[config.mk]
export PLATFORM = ihp-sg13g2
export DESIGN_NAME = booth_seq_ctrl
export DESIGN_NICKNAME = d
export VERILOG_FILES = /design/src/rtl/booth_pkg.sv /design/src/rtl/booth_iter_counter.sv /design/src/rtl/booth_seq_ctrl.sv
export SDC_FILE = /design/constraint.sdc
export NUM_CORES = 1
export LEC_CHECK = 0
export ABC_AREA = 1
export BUFFER_PORTS_ARGS = -buffer_cell sg13g2_buf_2
export CAP_MARGIN = 20
export CELL_PAD_IN_SITES_DETAIL_PLACEMENT = 1
export CELL_PAD_IN_SITES_GLOBAL_PLACEMENT = 1
export CORE_AREA = 18 18 81 84
export CTS_BUF_LIST = sg13g2_buf_8
export DETAILED_ROUTE_END_ITERATION = 16
export DIE_AREA = 0 0 99 102
export PLACE_DENSITY = 0.59
export SLEW_MARGIN = 10
export SYNTH_ARGS = -nofsm -noshare
export SYNTH_HDL_FRONTEND = slang
export SYNTH_SLANG_ARGS = --single-unit
[constraint.sdc]
create_clock -name clk -period 0.8 [get_ports clk]
set_input_delay 0.04 -clock clk [delete_from_list [all_inputs] [get_ports clk]]
set_output_delay 0.04 -clock clk [all_outputs]
set_load 0.01 [all_outputs]
[src/rtl/booth_pkg.sv]
`default_nettype none
// ============================================================================
//  Module   : booth_pkg
//  Purpose  : Shared types and helpers for the radix-4 Booth multiplier slice
//  Revision : 1.0 - initial release
// ============================================================================
package booth_pkg;

   // Sequencer states
   typedef enum logic [1:0] {
      IDLE = 2'd0,
      LOAD = 2'd1,
      RUN  = 2'd2,
      DONE = 2'd3
   } booth_ctrl_state_t;

   // Radix-4 digit count: unsigned operands need one extra digit to absorb
   // the zero-extended MSB.
   function automatic int booth_iters(input int width, input logic is_signed);
      return is_signed ? (width / 2) : (width / 2 + 1);
   endfunction

endpackage
`default_nettype wire

[src/rtl/booth_iter_counter.sv]
`default_nettype none
// ============================================================================
//  Module   : booth_iter_counter
//  Purpose  : Step counter for the Booth sequencer with synchronous clear and
//             a terminal-count flag compared against a runtime limit
//  Revision : 1.0 - initial release
// ============================================================================
module booth_iter_counter #(
   parameter int CNT_W = 4
) (
   input  logic             clk,
   input  logic             rst,
   input  logic             clr,
   input  logic             en,
   input  logic [CNT_W-1:0] limit,
   output logic [CNT_W-1:0] count,
   output logic             last
);

   localparam logic [CNT_W-1:0] c_ONE = {{(CNT_W-1){1'b0}}, 1'b1};

   logic [CNT_W-1:0] r_count;

   // Clear dominates increment so the sequencer can restart from zero at will
   always_ff @(posedge clk or posedge rst) begin
      if (rst) begin
         r_count <= '0;
      end else if (clr) begin
         r_count <= '0;
      end else if (en) begin
         r_count <= r_count + c_ONE;
      end
   end

   assign count = r_count;
   assign last  = (r_count == limit);

endmodule
`default_nettype wire

[src/rtl/booth_seq_ctrl.sv]
`default_nettype none
// ============================================================================
//  Module   : booth_seq_ctrl
//  Purpose  : Sequencing FSM for the iterative radix-4 Booth multiplier.
//             Accepts operands, pulses load, issues one step strobe per
//             radix-4 digit and holds the result handshake until taken.
//  Revision : 1.0 - initial release
// ============================================================================
module booth_seq_ctrl
   import booth_pkg::*;
#(
   parameter  int WIDTH  = 16,
   localparam int ITER_U = WIDTH / 2 + 1,
   localparam int CNT_W  = $clog2(ITER_U + 1)
) (
   input  logic             clk,
   input  logic             rst,
   input  logic             in_valid,
   input  logic             in_signed,
   output logic             in_ready,
   input  logic             abort,
   output logic             load,
   output logic             step_en,
   output logic             signed_q,
   output logic [CNT_W-1:0] iter,
   output logic             busy,
   output logic             out_valid,
   input  logic             out_ready
);

   localparam int ITER_S = WIDTH / 2;
   localparam logic [CNT_W-1:0] c_LIM_S = CNT_W'(booth_iters(WIDTH, 1'b1) - 1);
   localparam logic [CNT_W-1:0] c_LIM_U = CNT_W'(booth_iters(WIDTH, 1'b0) - 1);

   booth_ctrl_state_t r_state;
   logic              r_signed_q;
   logic              r_load;
   logic              r_step_en;
   logic              r_busy;
   logic              r_out_valid;
   logic              r_in_ready;

   logic [CNT_W-1:0]  w_count;
   logic [CNT_W-1:0]  w_limit;
   logic              w_last;
   logic              w_clr;
   logic              w_en;

   // The counter only advances in RUN; any other state, an abort or the final
   // step returns it to zero so iter reads 0 whenever step_en is low.
   assign w_en    = (r_state == RUN);
   assign w_clr   = (r_state != RUN) || abort || w_last;
   assign w_limit = r_signed_q ? c_LIM_S : c_LIM_U;

   booth_iter_counter #(
      .CNT_W (CNT_W)
   ) u_iter_counter (
      .clk   (clk),
      .rst   (rst),
      .clr   (w_clr),
      .en    (w_en),
      .limit (w_limit),
      .count (w_count),
      .last  (w_last)
   );

   // State transitions and registered strobes; in_ready comes back one cycle
   // after re-entering IDLE, so no accept can happen on the way out of DONE.
   always_ff @(posedge clk or posedge rst) begin
      if (rst) begin
         r_state     <= IDLE;
         r_signed_q  <= 1'b0;
         r_load      <= 1'b0;
         r_step_en   <= 1'b0;
         r_busy      <= 1'b0;
         r_out_valid <= 1'b0;
         r_in_ready  <= 1'b1;
      end else begin
         r_load      <= 1'b0;
         r_step_en   <= 1'b0;
         r_out_valid <= 1'b0;
         case (r_state)
            IDLE: begin
               if (r_in_ready && in_valid) begin
                  r_state    <= LOAD;
                  r_signed_q <= in_signed;
                  r_in_ready <= 1'b0;
                  r_load     <= 1'b1;
                  r_busy     <= 1'b1;
               end else begin
                  r_in_ready <= 1'b1;
               end
            end
            LOAD: begin
               if (abort) begin
                  r_state <= IDLE;
                  r_busy  <= 1'b0;
               end else begin
                  r_state   <= RUN;
                  r_step_en <= 1'b1;
               end
            end
            RUN: begin
               if (abort) begin
                  r_state <= IDLE;
                  r_busy  <= 1'b0;
               end else if (w_last) begin
                  r_state     <= DONE;
                  r_out_valid <= 1'b1;
               end else begin
                  r_step_en <= 1'b1;
               end
            end
            DONE: begin
               if (abort || out_ready) begin
                  r_state <= IDLE;
                  r_busy  <= 1'b0;
               end else begin
                  r_out_valid <= 1'b1;
               end
            end
            default: begin
               r_state    <= IDLE;
               r_busy     <= 1'b0;
               r_in_ready <= 1'b0;
            end
         endcase
      end
   end

   assign in_ready  = r_in_ready;
   assign load      = r_load;
   assign step_en   = r_step_en;
   assign signed_q  = r_signed_q;
   assign iter      = w_count;
   assign busy      = r_busy;
   assign out_valid = r_out_valid;

endmodule
`default_nettype wire

[ihp-sg13g2_excerpts/config.mk]
# From ihp-sg13g2/config.mk (excerpt)
# A value set with ?= is a default, which the design's own settings replace.
export DONT_USE_CELLS += \
sg13g2_lgcp_1 \
sg13g2_sighold \
sg13g2_slgcp_1 \
sg13g2_dfrbp_2
export IO_PLACER_V ?= Metal2
export IO_PLACER_H ?= Metal3
export CORE_MARGIN ?= 17.5
export PLACE_DENSITY ?= 0.65
export MIN_ROUTING_LAYER    ?= Metal2
export MAX_ROUTING_LAYER    ?= Metal5
[ihp-sg13g2_excerpts/tech.lef]
# From ihp-sg13g2/lef/sg13g2_tech.lef (excerpt)
LAYER Metal2
  TYPE ROUTING ;
  DIRECTION VERTICAL ;
  PITCH 0.48 ;
  WIDTH 0.20 ;
END Metal2
LAYER Metal3
  TYPE ROUTING ;
  DIRECTION HORIZONTAL ;
  PITCH 0.42 ;
  WIDTH 0.20 ;
END Metal3
LAYER Metal4
  TYPE ROUTING ;
  DIRECTION VERTICAL ;
  PITCH 0.48 ;
  WIDTH 0.20 ;
END Metal4
LAYER Metal5
  TYPE ROUTING ;
  DIRECTION HORIZONTAL ;
  PITCH 0.42 ;
  WIDTH 0.20 ;
END Metal5
# From ihp-sg13g2/lef/sg13g2_stdcell.lef (excerpt)
SITE CoreSite
  CLASS CORE ;
  SIZE 0.48 BY 3.78 ;
END CoreSite
[ihp-sg13g2_excerpts/setRC.tcl]
# From ihp-sg13g2/setRC.tcl (excerpt)
# Resistance in kohm and capacitance in pF, per um of wire. Final timing uses extracted values instead.
set_layer_rc -layer Metal2 -resistance 2.53519E-03 -capacitance 1.69121E-04
set_layer_rc -layer Metal3 -resistance 1.54329E-03 -capacitance 1.82832E-04
set_layer_rc -layer Metal4 -resistance 6.31424E-04 -capacitance 1.66454E-04
set_layer_rc -layer Metal5 -resistance 6.84051E-04 -capacitance 8.57431E-05
set_wire_rc -signal -resistance 2.07259E-03 -capacitance 1.73072E-04
set_wire_rc -clock -resistance 2.48603E-03 -capacitance 1.44812E-04
[ihp-sg13g2_excerpts/cells.lib]
/* Parts of the Liberty data used for synthesis and timing (excerpt, values as in the source). It
   holds, for a selection of cell families, the type with the most instances after synthesis of the
   first run. Some cells of the worst setup path after layout of the first run are included. Delay
   tables are given for some arcs of that path, cut to the rows and columns near its slews and
   loads. Other cells, attributes and tables are omitted. */
/* ihp-sg13g2/lib/sg13g2_stdcell_typ_1p20V_25C.lib */
library (sg13g2_stdcell_typ_1p20V_25C) {
  delay_model : table_lookup;
  capacitive_load_unit (1,pf);
  leakage_power_unit : "1pW";
  time_unit : "1ns";
  voltage_unit : "1V";
  nom_temperature : 25;
  nom_voltage : 1.2;
  operating_conditions (sg13g2_stdcell_typ_1p20V_25C) {
    process : 1;
    temperature : 25;
    voltage : 1.2;
  }
  lu_table_template (TIMING_DELAY_7x7ds1) {
    variable_1 : input_net_transition;
    variable_2 : total_output_net_capacitance;
  }
  cell (sg13g2_a21oi_1) {
    area : 9.072;
    pin (Y) {
      direction : "output";
      function : "!((A1*A2)+B1)";
      timing () {
        related_pin : "A1";
        timing_sense : negative_unate;
        timing_type : combinational;
        cell_rise (TIMING_DELAY_7x7ds1) {
          index_1 ("0.0186, 0.0966");
          index_2 ("0.001, 0.0234, 0.039");
          values ( \
            "0.0469102, 0.178703, 0.268736", \
            "0.0726478, 0.211162, 0.301619" \
          );
        }
      }
    }
    pin (A1) {
      direction : "input";
      capacitance : 0.00301392;
      rise_capacitance : 0.00298592;
      fall_capacitance : 0.00304192;
    }
    pin (A2) {
      direction : "input";
      capacitance : 0.00304949;
      rise_capacitance : 0.00309582;
      fall_capacitance : 0.00300316;
    }
    pin (B1) {
      direction : "input";
      capacitance : 0.00287829;
      rise_capacitance : 0.0029488;
      fall_capacitance : 0.00280779;
    }
  }
  cell (sg13g2_buf_1) {
    area : 7.2576;
    pin (X) {
      direction : "output";
      function : "A";
      timing () {
        related_pin : "A";
        timing_sense : positive_unate;
        timing_type : combinational;
        cell_fall (TIMING_DELAY_7x7ds1) {
          index_1 ("0.0186, 0.0966, 0.174");
          index_2 ("0.001, 0.0234, 0.039");
          values ( \
            "0.0526983, 0.107891, 0.142774", \
            "0.0854813, 0.142136, 0.177085", \
            "0.105421, 0.163464, 0.198522" \
          );
        }
      }
    }
    pin (A) {
      direction : "input";
      capacitance : 0.00226339;
      rise_capacitance : 0.00229273;
      fall_capacitance : 0.00223405;
    }
  }
  cell (sg13g2_dfrbpq_1) {
    area : 48.9888;
    cell_leakage_power : 510.516;
    pin (Q) {
      direction : "output";
      function : "IQ";
    }
    pin (CLK) {
      direction : "input";
      capacitance : 0.00276968;
      rise_capacitance : 0.00296935;
      fall_capacitance : 0.00253673;
    }
    pin (D) {
      direction : "input";
      capacitance : 0.00141962;
      rise_capacitance : 0.00140953;
      fall_capacitance : 0.00142972;
    }
    pin (RESET_B) {
      direction : "input";
      capacitance : 0.00508666;
      rise_capacitance : 0.00509659;
      fall_capacitance : 0.00507838;
    }
    ff (IQ,IQN) {
      clear : "RESET_B'";
      clocked_on : "CLK";
      next_state : "D";
    }
  }
  cell (sg13g2_dfrbpq_2) {
    area : 50.8032;
    pin (Q) {
      direction : "output";
      function : "IQ";
      timing () {
        related_pin : "CLK";
        timing_sense : non_unate;
        timing_type : rising_edge;
        cell_rise (TIMING_DELAY_7x7ds1) {
          index_1 ("0.0186, 0.0966, 0.174");
          index_2 ("0.001, 0.0468");
          values ( \
            "0.167479, 0.239245", \
            "0.205028, 0.276785", \
            "0.230715, 0.302456" \
          );
        }
      }
    }
    pin (CLK) {
      direction : "input";
      capacitance : 0.00277906;
      rise_capacitance : 0.00297907;
      fall_capacitance : 0.00254571;
    }
    pin (D) {
      direction : "input";
      capacitance : 0.00142328;
      rise_capacitance : 0.00141333;
      fall_capacitance : 0.00143324;
    }
    pin (RESET_B) {
      direction : "input";
      capacitance : 0.00513072;
      rise_capacitance : 0.00514108;
      fall_capacitance : 0.00512209;
    }
    ff (IQ,IQN) {
      clear : "RESET_B'";
      clocked_on : "CLK";
      next_state : "D";
    }
  }
  cell (sg13g2_inv_1) {
    area : 5.4432;
    cell_leakage_power : 63.0032;
    pin (Y) {
      direction : "output";
      function : "!(A)";
    }
    pin (A) {
      direction : "input";
      capacitance : 0.00286745;
      rise_capacitance : 0.0029192;
      fall_capacitance : 0.00281571;
    }
  }
  cell (sg13g2_nand2_1) {
    area : 7.2576;
    cell_leakage_power : 81.2456;
    pin (Y) {
      direction : "output";
      function : "!(A*B)";
    }
    pin (A) {
      direction : "input";
      capacitance : 0.00288593;
      rise_capacitance : 0.00292764;
      fall_capacitance : 0.00284422;
    }
    pin (B) {
      direction : "input";
      capacitance : 0.00297812;
      rise_capacitance : 0.00309603;
      fall_capacitance : 0.0028602;
    }
  }
  cell (sg13g2_nand2b_1) {
    area : 9.072;
    pin (Y) {
      direction : "output";
      function : "!(!A_N*B)";
      timing () {
        related_pin : "A_N";
        timing_sense : positive_unate;
        timing_type : combinational;
        cell_rise (TIMING_DELAY_7x7ds1) {
          index_1 ("0.0186, 0.0966, 0.174");
          index_2 ("0.001, 0.0234");
          values ( \
            "0.0520899, 0.117563", \
            "0.0854411, 0.151485", \
            "0.106475, 0.173123" \
          );
        }
      }
    }
    pin (A_N) {
      direction : "input";
      capacitance : 0.00224218;
      rise_capacitance : 0.0022721;
      fall_capacitance : 0.00221226;
    }
    pin (B) {
      direction : "input";
      capacitance : 0.00302537;
      rise_capacitance : 0.00314371;
      fall_capacitance : 0.00290704;
    }
  }
  cell (sg13g2_nor2b_2) {
    area : 12.7008;
    pin (Y) {
      direction : "output";
      function : "!(A+!B_N)";
      timing () {
        related_pin : "A";
        timing_sense : negative_unate;
        timing_type : combinational;
        cell_rise (TIMING_DELAY_7x7ds1) {
          index_1 ("0.0186, 0.0966");
          index_2 ("0.001, 0.0468");
          values ( \
            "0.0307219, 0.166918", \
            "0.0513053, 0.202243" \
          );
        }
      }
    }
    pin (A) {
      direction : "input";
      capacitance : 0.00567165;
      rise_capacitance : 0.00582798;
      fall_capacitance : 0.00551533;
    }
    pin (B_N) {
      direction : "input";
      capacitance : 0.00268047;
      rise_capacitance : 0.00272502;
      fall_capacitance : 0.00263592;
    }
  }
}
# The excerpt's cells in the synthesized netlist of the first run
# cell_type count area_um2
set synth_cells_by_type {}
lappend synth_cells_by_type {dfrbpq_1 12 587.9}
lappend synth_cells_by_type {inv_1 12 65.3}
lappend synth_cells_by_type {nand2_1 7 50.8}
lappend synth_cells_by_type {a21oi_1 3 27.2}
lappend synth_cells_by_type {nand2b_1 2 18.1}
lappend synth_cells_by_type {nor2b_2 1 12.7}
lappend synth_cells_by_type {{other types (8)} 22 203.2}
lappend synth_cells_by_type {{all cells} 59 965.3}

# Worst setup path after layout of the first run, arc by arc
# Extracted parasitics: loads include the wires, and delays are computed at the effective capacitance, not at the whole load.
dict set report layout_launch {
  kind {register to register}
  launch_clock_arrival_ns 0.1247
}
# cell_type arc edges input_wire_delay_ns input_transition_ns fanout output_load_pF arc_delay_ns
set layout_arcs {}
lappend layout_arcs {dfrbpq_2 {CLK -> Q} {rise -> rise} 0.0000 0.0258 3 0.0170 0.1960}
lappend layout_arcs {nand2_2 {B -> Y} {rise -> fall} 0.0001 0.0473 2 0.0096 0.0618}
lappend layout_arcs {nor2b_2 {A -> Y} {fall -> rise} 0.0001 0.0440 2 0.0092 0.0625}
lappend layout_arcs {nand3_1 {A -> Y} {rise -> fall} 0.0001 0.0576 2 0.0092 0.1083}
lappend layout_arcs {buf_1 {A -> X} {fall -> fall} 0.0001 0.1000 1 0.0070 0.1016}
lappend layout_arcs {buf_1 {A -> X} {fall -> fall} 0.0001 0.0330 1 0.0058 0.0707}
lappend layout_arcs {a21oi_1 {A1 -> Y} {fall -> rise} 0.0000 0.0278 1 0.0031 0.0626}
lappend layout_arcs {nand2b_1 {A_N -> Y} {rise -> rise} 0.0000 0.0546 1 0.0021 0.0708}
dict set report layout_path_end {
  arrival_ns 0.8594
  required_ns 0.8108
  path_slack_ns -0.0486
}

==> reports/results.ini, run 1 <==
[worst_hold_path]
whs_endpoint = signed_q
hold_path.class = in2reg
hp-start = in_signed
worstHoldPathCells = 3

[critical_path]
crit_fanout = 3
rrSetupSlack_ns = -0.05
start_kind = flop
cp_num_buf_inv = 2
cpMostUsedCell = buf_1
cp-end-kind = flop
crit_chain = nand2_2, nor2b_2, nand3_1, buf_1, buf_1, a21oi_1, nand2b_1
required_ns = 0.81
slowest_delay_ns = 0.20
critPathKind = reg2reg
crit_family = simple AND/OR/NAND/NOR gates
r2r_cells = 7
reg2reg_from = u_iter_counter.count[1]
crit_path_top_delay_cell = dfrbpq_2
cp_data_arrival_time_ns = 0.86
r2r-end = out_valid

[yosys]
yosys.area.top_type = dfrbpq_1
postSynthCellCount = 59
ys_top_cells_by_area = dfrbpq_1, inv_1, nand3_1
synth_top_area_share_pct = 60.9
yosysUniqueCellTypes = 14
synth_nets = 65
ys_seq_area_share_pct = 60.9
avgSynthCellArea_um2 = 16.4
syn_area_um2 = 965
yosysWarnings = 1
yosys_register_bits = 12

[timing]
fin_crit_sh_pct = 106
hold_viol = 0
setup_violations = 3
fin_ws_ns = -0.0486
drv_fanout = 0
rsz0062_at_grt = true
maxSlewHeadroom_pct = 94.9
drv_slew = 0
skew_ns = 0.000841
worstMarginPinSlew_ns = 0.129
finalCriticalPeriod_ns = 0.849
fmax_mhz = 1180

[cts]
root_buffer = buf_8
cts.htree.levels = 1
clock_latency_ns = 0.13
clock_path_buffers = 2
cts_buffers = 3
cts_tree = built
cts_sinks = 12
cts-hold-fix-buffers = 0
clk_pin_slew_ns = 0.03

[detailed_routing]
drt_iter0_drc = 14
drt-total-wl_um = 1820
wl_per_cell_um = 18.6
avgViaCountPerCell = 4.72
dr_total_vias = 463
dr.pass1.iters = 3
ant_nets = 0
drc = 0

[floorplanning]
core_um2 = 4010
dieArea_um2 = 10100
ios = 16
initial_core_util_pct = 24.1
die_x_um = 99
fp-row-count = 17
die_h_um = 102
taps = 0

[global_routing]
grt.total_usage_pct = 2.78
grt_max_degree = 9
grt_pass1_wl_um = 2870
antenna_found_initial = 0
overflow = 0
grt_pass1_vias = 464

[status]
status = finished with violations
violations = negative setup slack

[final_layout]
nNetsFinal = 106
antennaDiodeCount = 0
layout-drive-gt1-share_pct = 39.8
syn_to_final_growth_pct = 43.4

[placement]
dp_worst_setup_slack_ns = -0.0325
routabilityCongestion = 0.461
portBuffers = 15
hpwl_um = 1440

[flow_run]
maxCapViolCount = 0

[power]
p_per_area_nw_per_um2 = 1560
fin_total_pwr_mw = 2.16
leakagePower_nw = 160
max-vdd-ir-drop_mv = 6.28

## metrics by stage
step | TNS, ns | cells | utilization, % | area, um2 | hold slack [ns]
finish | -0.0971 | 98 | 34.5 | 1380 | 0.0856
global route | -0.447 | 98 | 34.5 | 1380 | 0.0924
CTS | -0.00606 | 92 | 32.6 | 1310 | 0.0816
detailed placement | -0.0325 | 89 | 30.5 | 1220 | 0.218
global placement | -0.0358 | 89 | 30.5 | 1220 | 0.221
floorplan | 0 | 59 | - | 965 | 0.151
## worst min-delay path, delay by kind of cell
family	cells	cell delay, ns
buf+inv	2	0.09
compound gates	1	0.05
## metal layers
layer | track usage, % | part of all wire [%] | vias to the layer above | wire [um]
Metal5 | 0 | 0 | - | 0
Metal4 | 0 | 0 | 0 | 0
Metal3 | 4.72 | 42 | 0 | 762
Metal2 | 6.58 | 58 | 188 | 1060
Metal1 | - | - | 275 | -
## where the power goes
part | total [mW] | switching [mW] | internal (mW)
combinational | 0.592 | 0.321 | 0.271
sequential | 1.15 | 0.0657 | 1.09
clock | 0.414 | 0.138 | 0.276
## worst max path at each step
stage                            start                 endpoint  slack [ns]  cells past startpoint
2_1_floorplan  u_iter_counter.count[0]               r_state[0]        0.02                      6
3_3_place_gp                r_state[0]                 signed_q       -0.04                      6
3_5_place_dp                r_state[0]                 signed_q       -0.03                      6
4_1_cts                     r_state[1]  u_iter_counter.count[1]      -0.003                      5
5_1_grt        u_iter_counter.count[1]                out_valid       -0.10                      7
6_report       u_iter_counter.count[1]                out_valid       -0.05                      7
## cells in the final DEF (no fill, tap or decap), types with 4 or more instances in the layout
master	netlist	routed
nor2_2	1	4
nor2_1	7	4
buf_2	0	16
inv_1	12	10
dfrbpq_1	12	8
nand2_1	7	5
nand3_1	6	6
dfrbpq_2	0	4
buf_1	0	18
## final cells by class
type,instances,area (um2)
clock buffers,3,70.8
fillers,305,2630
inverters,12,68.9
multi-input cells,35,345
flip-flops and latches,12,595
repair buffers,36,305
## registers in the layout, summed over array words and instances (netlist names)
name and flops:
step_en 1, signed_q 1, in_ready 1, out_valid 1, u_iter_counter.count 4, load 1, r_state 2, busy 1
## Yosys cell counts
master / instances
inv_1: 12
nand2_1: 7
o21ai_1: 2
dfrbpq_1: 12
nand3_1: 6
nor3_2: 1
nor2b_2: 1
nand2b_1: 2
a21oi_2: 1
nor3_1: 3
a21oi_1: 3
nor2_1: 7
nand2_2: 1
nor2_2: 1
## kinds of logic after synthesis
group           share of synthesized area [%]
compound gates                           6.20
flops                                    60.9
simple gates                             26.1
buf+inv                                  6.77
## what timing repair did
action | in CTS | in global routing
gates resized for setup | 4 | 10
setup endpoints to repair | 3 | 9
pin swaps | 0 | 8
setup buffers | 0 | 6
No activity file was read; power rests on OpenSTA's default activity.
==> run 2: changes to the inputs <==
- ABC_AREA: 1 -> unset
- SYNTH_HIERARCHICAL: unset -> 1
==> reports/results.ini, run 2 <==
[cts]
cts_tree = built
clock_path_buffers = 2  ; unchanged
cts_buffers = 3  ; unchanged
cts-hold-fix-buffers = 0  ; unchanged
cts.htree.levels = 1  ; unchanged
clk_pin_slew_ns = 0.03  ; about the same
clock_latency_ns = 0.12  ; about the same
root_buffer = buf_8
cts_sinks = 12  ; unchanged

[yosys]
yosys-top-cells-count = dfrbpq_1, inv_1, nor2_1, xor2_1
synth_top_area_share_pct = 58.9  ; -2.0 points
yosys_register_bits = 12  ; unchanged
synth_top_flop_cell = dfrbpq_1
yosys.area.top_type = dfrbpq_1
yosysMostFrequentCell = dfrbpq_1
ys_top_cells_by_area = dfrbpq_1, xor2_1, nor2_1
synth_nets = 60  ; -7.7%
syn_area_um2 = 998  ; +3.4%
yosysWarnings = 4  ; +3
ys_seq_area_share_pct = 58.9  ; -2.0 points
yosysUniqueCellTypes = 19  ; +5
postSynthCellCount = 54  ; -8.5%
avgSynthCellArea_um2 = 18.5  ; +13%

[status]
status = finished with violations
violations = negative setup slack

[global_routing]
grt_max_degree = 9  ; unchanged
grt_pass1_vias = 494  ; +6.5%
overflow = 0  ; unchanged
grt.total_usage_pct = 2.68  ; -0.10 points
antenna_found_initial = 0  ; unchanged
grt_pass1_wl_um = 2940  ; +2.5%

[timing]
finalCriticalPeriod_ns = 0.880  ; +0.0312 ns
fin_crit_sh_pct = 110  ; +3.9 points
drv_fanout = 0  ; unchanged
fin_ws_ns = -0.0799  ; -0.0312 ns
maxSlewHeadroom_pct = 91.1  ; -3.7 points
setup_violations = 7  ; +4
skew_ns = 0.00161  ; +0.000767 ns
worstMarginPinSlew_ns = 0.222  ; +0.0938 ns
rsz0062_at_grt = true
hold_viol = 0  ; unchanged
drv_slew = 0  ; unchanged
fmax_mhz = 1140  ; -3.6%

[critical_path]
cp_data_arrival_time_ns = 0.88  ; +0.02 ns
critPathKind = reg2reg
r2r_cells = 5  ; -2
start_kind = flop
crit_fanout = 5  ; +2
cp-end-kind = flop
rrSetupSlack_ns = -0.08  ; -0.03 ns
required_ns = 0.81  ; about the same

[final_layout]
largest_register_ffs = 4  ; unchanged
design_area_um2 = 1350  ; -2.4%
layout-drive-gt1-share_pct = 34.9  ; -4.9 points
nNetsFinal = 93  ; -12%
postLayoutCoreUtil_pct = 33.7  ; -0.81 points
fill_cells = 297  ; -2.6%
multiInputGateArea_um2 = 374  ; +8.4%
syn_to_final_growth_pct = 35.5
final_cell_mix = buf_2, buf_1, inv_1
antennaDiodeCount = 0  ; unchanged
final_common_cell = buf_2
seqCellArea_um2 = 595  ; unchanged

[detailed_routing]
wl_per_cell_um = 21.5  ; +16%
dr_total_vias = 444  ; -4.1%
drc = 0  ; unchanged
ant_nets = 0  ; unchanged
avgViaCountPerCell = 5.16  ; +9.3%
drt-total-wl_um = 1850  ; +1.6%
dr.pass1.iters = 4  ; +1
drt_iter0_drc = 12  ; -2

[floorplanning]
core_um2 = 4010  ; unchanged
taps = 0  ; unchanged
dieArea_um2 = 10100  ; unchanged
fp-row-count = 17  ; unchanged
ios = 16  ; unchanged
initial_core_util_pct = 24.9  ; +0.81 points
die_x_um = 99  ; unchanged
die_h_um = 102  ; unchanged

[flow_run]
maxCapViolCount = 0  ; unchanged

[power]
p_per_area_nw_per_um2 = 1540  ; -1.1%
fin_total_pwr_mw = 2.09  ; -3.4%
max-vdd-ir-drop_mv = 5.10  ; -19%
leakagePower_nw = 164  ; +2.8%

[placement]
dp_worst_setup_slack_ns = -0.0776  ; -0.0450 ns
portBuffers = 15  ; unchanged
placed_cell_area_um2 = 1250  ; +1.8%
hpwl_um = 1560  ; +8.8%
routabilityCongestion = 0.471  ; +2.2%

[worst_hold_path]
hold_path.class = in2reg
worstHoldPathCells = 2  ; -1

-- run 2: changes by cell type after synthesis, sizes merged, moves of 2 or more --
cell    change
inv         -3
nand2       -6
a21oi       -3
nand2b      -2
xor2        +7
nand3       -3
mux2        +2
nor3        -3
-- run 2: stage by stage --
step	cells	TNS, ns	hold WS, ns
finish	86	-0.354	0.0560
global route	86	-0.782	0.0616
CTS	86	-0.379	0.0555
detailed placement	81	-0.337	0.188
global placement	81	-0.137	0.190
floorplan	54	-0.0316	0.0959
-- run 2: final timing paths --
path,start,endpoint
max,signed_q,r_state[0]
min,abort,step_en
max reg2reg,signed_q,r_state[0]
min reg2reg,in_ready,in_ready
max in group asynchronous,rst,busy
min in group asynchronous,rst,u_iter_counter/count[0]
-- run 2: critical path, cell delays in order (launching register included) --
cell	delay, ns
dfrbpq_2	0.20
xor2_1	0.11
nor4_2	0.17
or2_1	0.12
nand3_1	0.10
nand2_1	0.06
-- run 2: final cells by class --
cell class | count | share of cell area, %
sequential | 12 | 44.0
multi-input combinational | 33 | 27.7
timing repair buffer | 28 | 18.9
clock buffer | 3 | 5.23
inverter | 9 | 3.76
clock inverter | 1 | 0.403
-- run 2: where the power goes --
group	switching (mW)	internal [mW]
sequential	0.0683	1.03
clock	0.137	0.280
combinational	0.276	0.296
-- run 2: logic make-up (layout without fill, tap and decap cells) --
logic type,after synthesis,after routing,synth area share (%)
AND/OR/NAND/NOR,19,19,16.9
flip-flops,12,12,58.9
AO/OA/AOI/OAI,4,4,3.64
multiplexers,2,2,3.82
buffers and inverters,9,41,5.09
XOR/XNOR,8,8,11.6
-- run 2: repair_timing --
item                       CTS  global route
setup buffers                1             0
pin swaps                    2             2
hold endpoints to repair     0             0
resized for setup            0             1
setup endpoints to repair    7             9
-- run 2: metal layers --
layer,GRT usage (%),routed length [um],up-vias
Metal4,0,17,0
Metal1,-,-,248
Metal5,0,0,-
Metal3,4.05,743,8
Metal2,6.96,1090,188
==> run 3: changes to the inputs <==
- MAX_ROUTING_LAYER: unset -> Metal4
==> reports/results.ini, run 3 (synthesized netlist as in run 2, its figures left out) <==
[status]
status = finished with violations
violations = negative setup slack

[power]
pwr-share-comb_pct = 26.7  ; -0.7 points
fin_total_pwr_mw = 2.06  ; -1.2%
max-vdd-ir-drop_mv = 5.14  ; +0.84%
p_per_area_nw_per_um2 = 1540  ; -0.12%
intPower_mw = 1.58  ; -1.3%
sequentialPowerShare_pct = 53.0  ; +0.4 points
leakagePower_nw = 165  ; +0.14%
clockPowerShare_pct = 20.3  ; +0.3 points
switchingPower_mw = 0.477  ; -0.79%
p_sw_share_pct = 23.1  ; +0.094 points

[critical_path]
start_kind = flop
cp-end-kind = flop
crit_chain = xor2_1, nor4_2, or2_1, nand3_1, nand2_1
rrSetupSlack_ns = -0.07  ; about the same
r2r_cells = 5  ; unchanged
slowest_delay_ns = 0.20  ; about the same
cp_data_arrival_time_ns = 0.88  ; about the same
critPathKind = reg2reg
r2r-end = r_state[0]
reg2reg_from = signed_q
crit_fanout = 5  ; unchanged
crit_path_top_delay_cell = dfrbpq_2
required_ns = 0.80  ; about the same

[cts]
cts_tree = built
cts_buffers = 3  ; unchanged
clock_path_buffers = 2  ; unchanged
clk_pin_slew_ns = 0.03  ; about the same
cts-hold-fix-buffers = 0  ; unchanged
cts.htree.levels = 1  ; unchanged
root_buffer = buf_8
clock_latency_ns = 0.12  ; about the same
cts_sinks = 12  ; unchanged

[placement]
dp_cells = 81  ; unchanged
portBuffers = 15  ; unchanged
placed_cell_area_um2 = 1250  ; unchanged
hpwl_um = 1560  ; unchanged
routabilityCongestion = 0.581  ; +23%

[floorplanning]
fp-row-count = 17  ; unchanged
ios = 16  ; unchanged
taps = 0  ; unchanged
dieArea_um2 = 10100  ; unchanged
die_x_um = 99  ; unchanged
die_h_um = 102  ; unchanged
core_um2 = 4010  ; unchanged
initial_core_util_pct = 24.9  ; unchanged

[final_layout]
postLayoutCoreUtil_pct = 33.3  ; -0.36 points
layout.cells.non_filler = 86  ; unchanged
fill_cells = 300  ; +1.0%
syn_to_final_growth_pct = 34.0
antennaDiodeCount = 0  ; unchanged
final_common_cell = buf_2
final_cell_mix = buf_2, buf_1, inv_1
largest_register_ffs = 4  ; unchanged
design_area_um2 = 1340  ; -1.1%
layout-drive-gt1-share_pct = 34.9  ; unchanged
nNetsFinal = 93  ; unchanged

[timing]
skew_ns = 0.000860  ; -0.000749 ns
setup_violations = 7  ; unchanged
fin_ws_ns = -0.0747  ; +0.00521 ns
fmax_mhz = 1140  ; +0.60%
maxSlewHeadroom_pct = 91.4  ; +0.24 points
hold_viol = 0  ; unchanged
drv_fanout = 0  ; unchanged
finalCriticalPeriod_ns = 0.875  ; -0.00521 ns
worstMarginPinSlew_ns = 0.216  ; -0.00611 ns
rsz0062_at_grt = true
fin_crit_sh_pct = 109  ; -0.65 points
drv_slew = 0  ; unchanged
worst_hold_slack_ns = 0.0571  ; +0.00106 ns

[worst_hold_path]
hold_path.class = in2reg
worstHoldPathCells = 2  ; unchanged
whs_endpoint = step_en
hp-start = abort

[detailed_routing]
wl_per_cell_um = 21.3  ; -1.2%
avgViaCountPerCell = 5.14  ; -0.45%
drt-total-wl_um = 1830  ; -1.2%
dr.pass1.iters = 4  ; unchanged
drc = 0  ; unchanged
ant_nets = 0  ; unchanged
dr_total_vias = 442  ; -0.45%
drt_iter0_drc = 13  ; +1

[flow_run]
maxCapViolCount = 0  ; unchanged

[global_routing]
grt_pass1_wl_um = 2940  ; unchanged
overflow = 0  ; unchanged
antenna_found_initial = 0  ; unchanged
grt_pass1_vias = 500  ; +1.2%
grt_max_degree = 9  ; unchanged
grt.total_usage_pct = 3.67  ; +0.99 points

[run 3: cell types whose count changed in the layout (fill, tap and decap cells not counted)]
| cell | delta |
|---|---|
| buf_2 | +1 |
| buf_8 | -1 |
[run 3: power by group through the flow]
stage	sequential [mW]	combinational [mW]	clock, mW
3_5_place_dp	1.10	0.549	0
4_1_cts	1.10	0.563	0.427
2_1_floorplan	1.13	0.273	0
5_1_grt	1.11	0.614	0.453
6_report	1.09	0.551	0.418
3_3_place_gp	1.10	0.538	0
[run 3: worst max-delay path: cells and delay by family (launching register included)]
| kind | cells | cell delay [ns] |
|---|---|---|
| simple gates | 4 | 0.44 |
| flops | 1 | 0.20 |
| xor+xnor | 1 | 0.11 |
[run 3: how the worst max path moves through the flow]
stage,from,to,slack (ns)
final,signed_q,r_state[0],-0.07
after global routing,signed_q,r_state[0],-0.16
after CTS,signed_q,r_state[0],-0.09
after floorplan,signed_q,r_state[0],-0.02
after global placement,signed_q,r_state[0],-0.03
after detailed placement,signed_q,r_state[0],-0.08
[run 3: metrics by stage]
step           TNS (ns)  setup WS (ns)
2_1_floorplan   -0.0316        -0.0238
3_3_place_gp     -0.137        -0.0323
3_5_place_dp     -0.337        -0.0776
4_1_cts          -0.379        -0.0901
5_1_grt          -0.776         -0.162
6_report         -0.279        -0.0747
[run 3: area by class of cell]
type / count / area, um2 / area share [%]
inverters: 9 / 50.8 / 3.80
repair buffers: 28 / 241 / 18.0
flip-flops and latches: 12 / 595 / 44.5
multi-input cells: 33 / 374 / 28.0
clock buffers: 3 / 70.8 / 5.29
clock inverters: 1 / 5.44 / 0.407
[run 3: timing repair]
action / 4_1_cts / 5_1_grt
gates resized for setup: 0 / 0
setup endpoints to repair: 7 / 9
pin swaps: 2 / 2
setup buffers: 1 / 0
cloned: 0 / 0
[run 3: routing by layer]
| metal | up-vias | GRT usage (%) | wire [um] |
|---|---|---|---|
| Metal3 | 4 | 4.05 | 743 |
| Metal2 | 190 | 6.86 | 1080 |
| Metal4 | 0 | 0 | 5 |
| Metal1 | 248 | - | - |
| Metal5 | - | - | 0 |
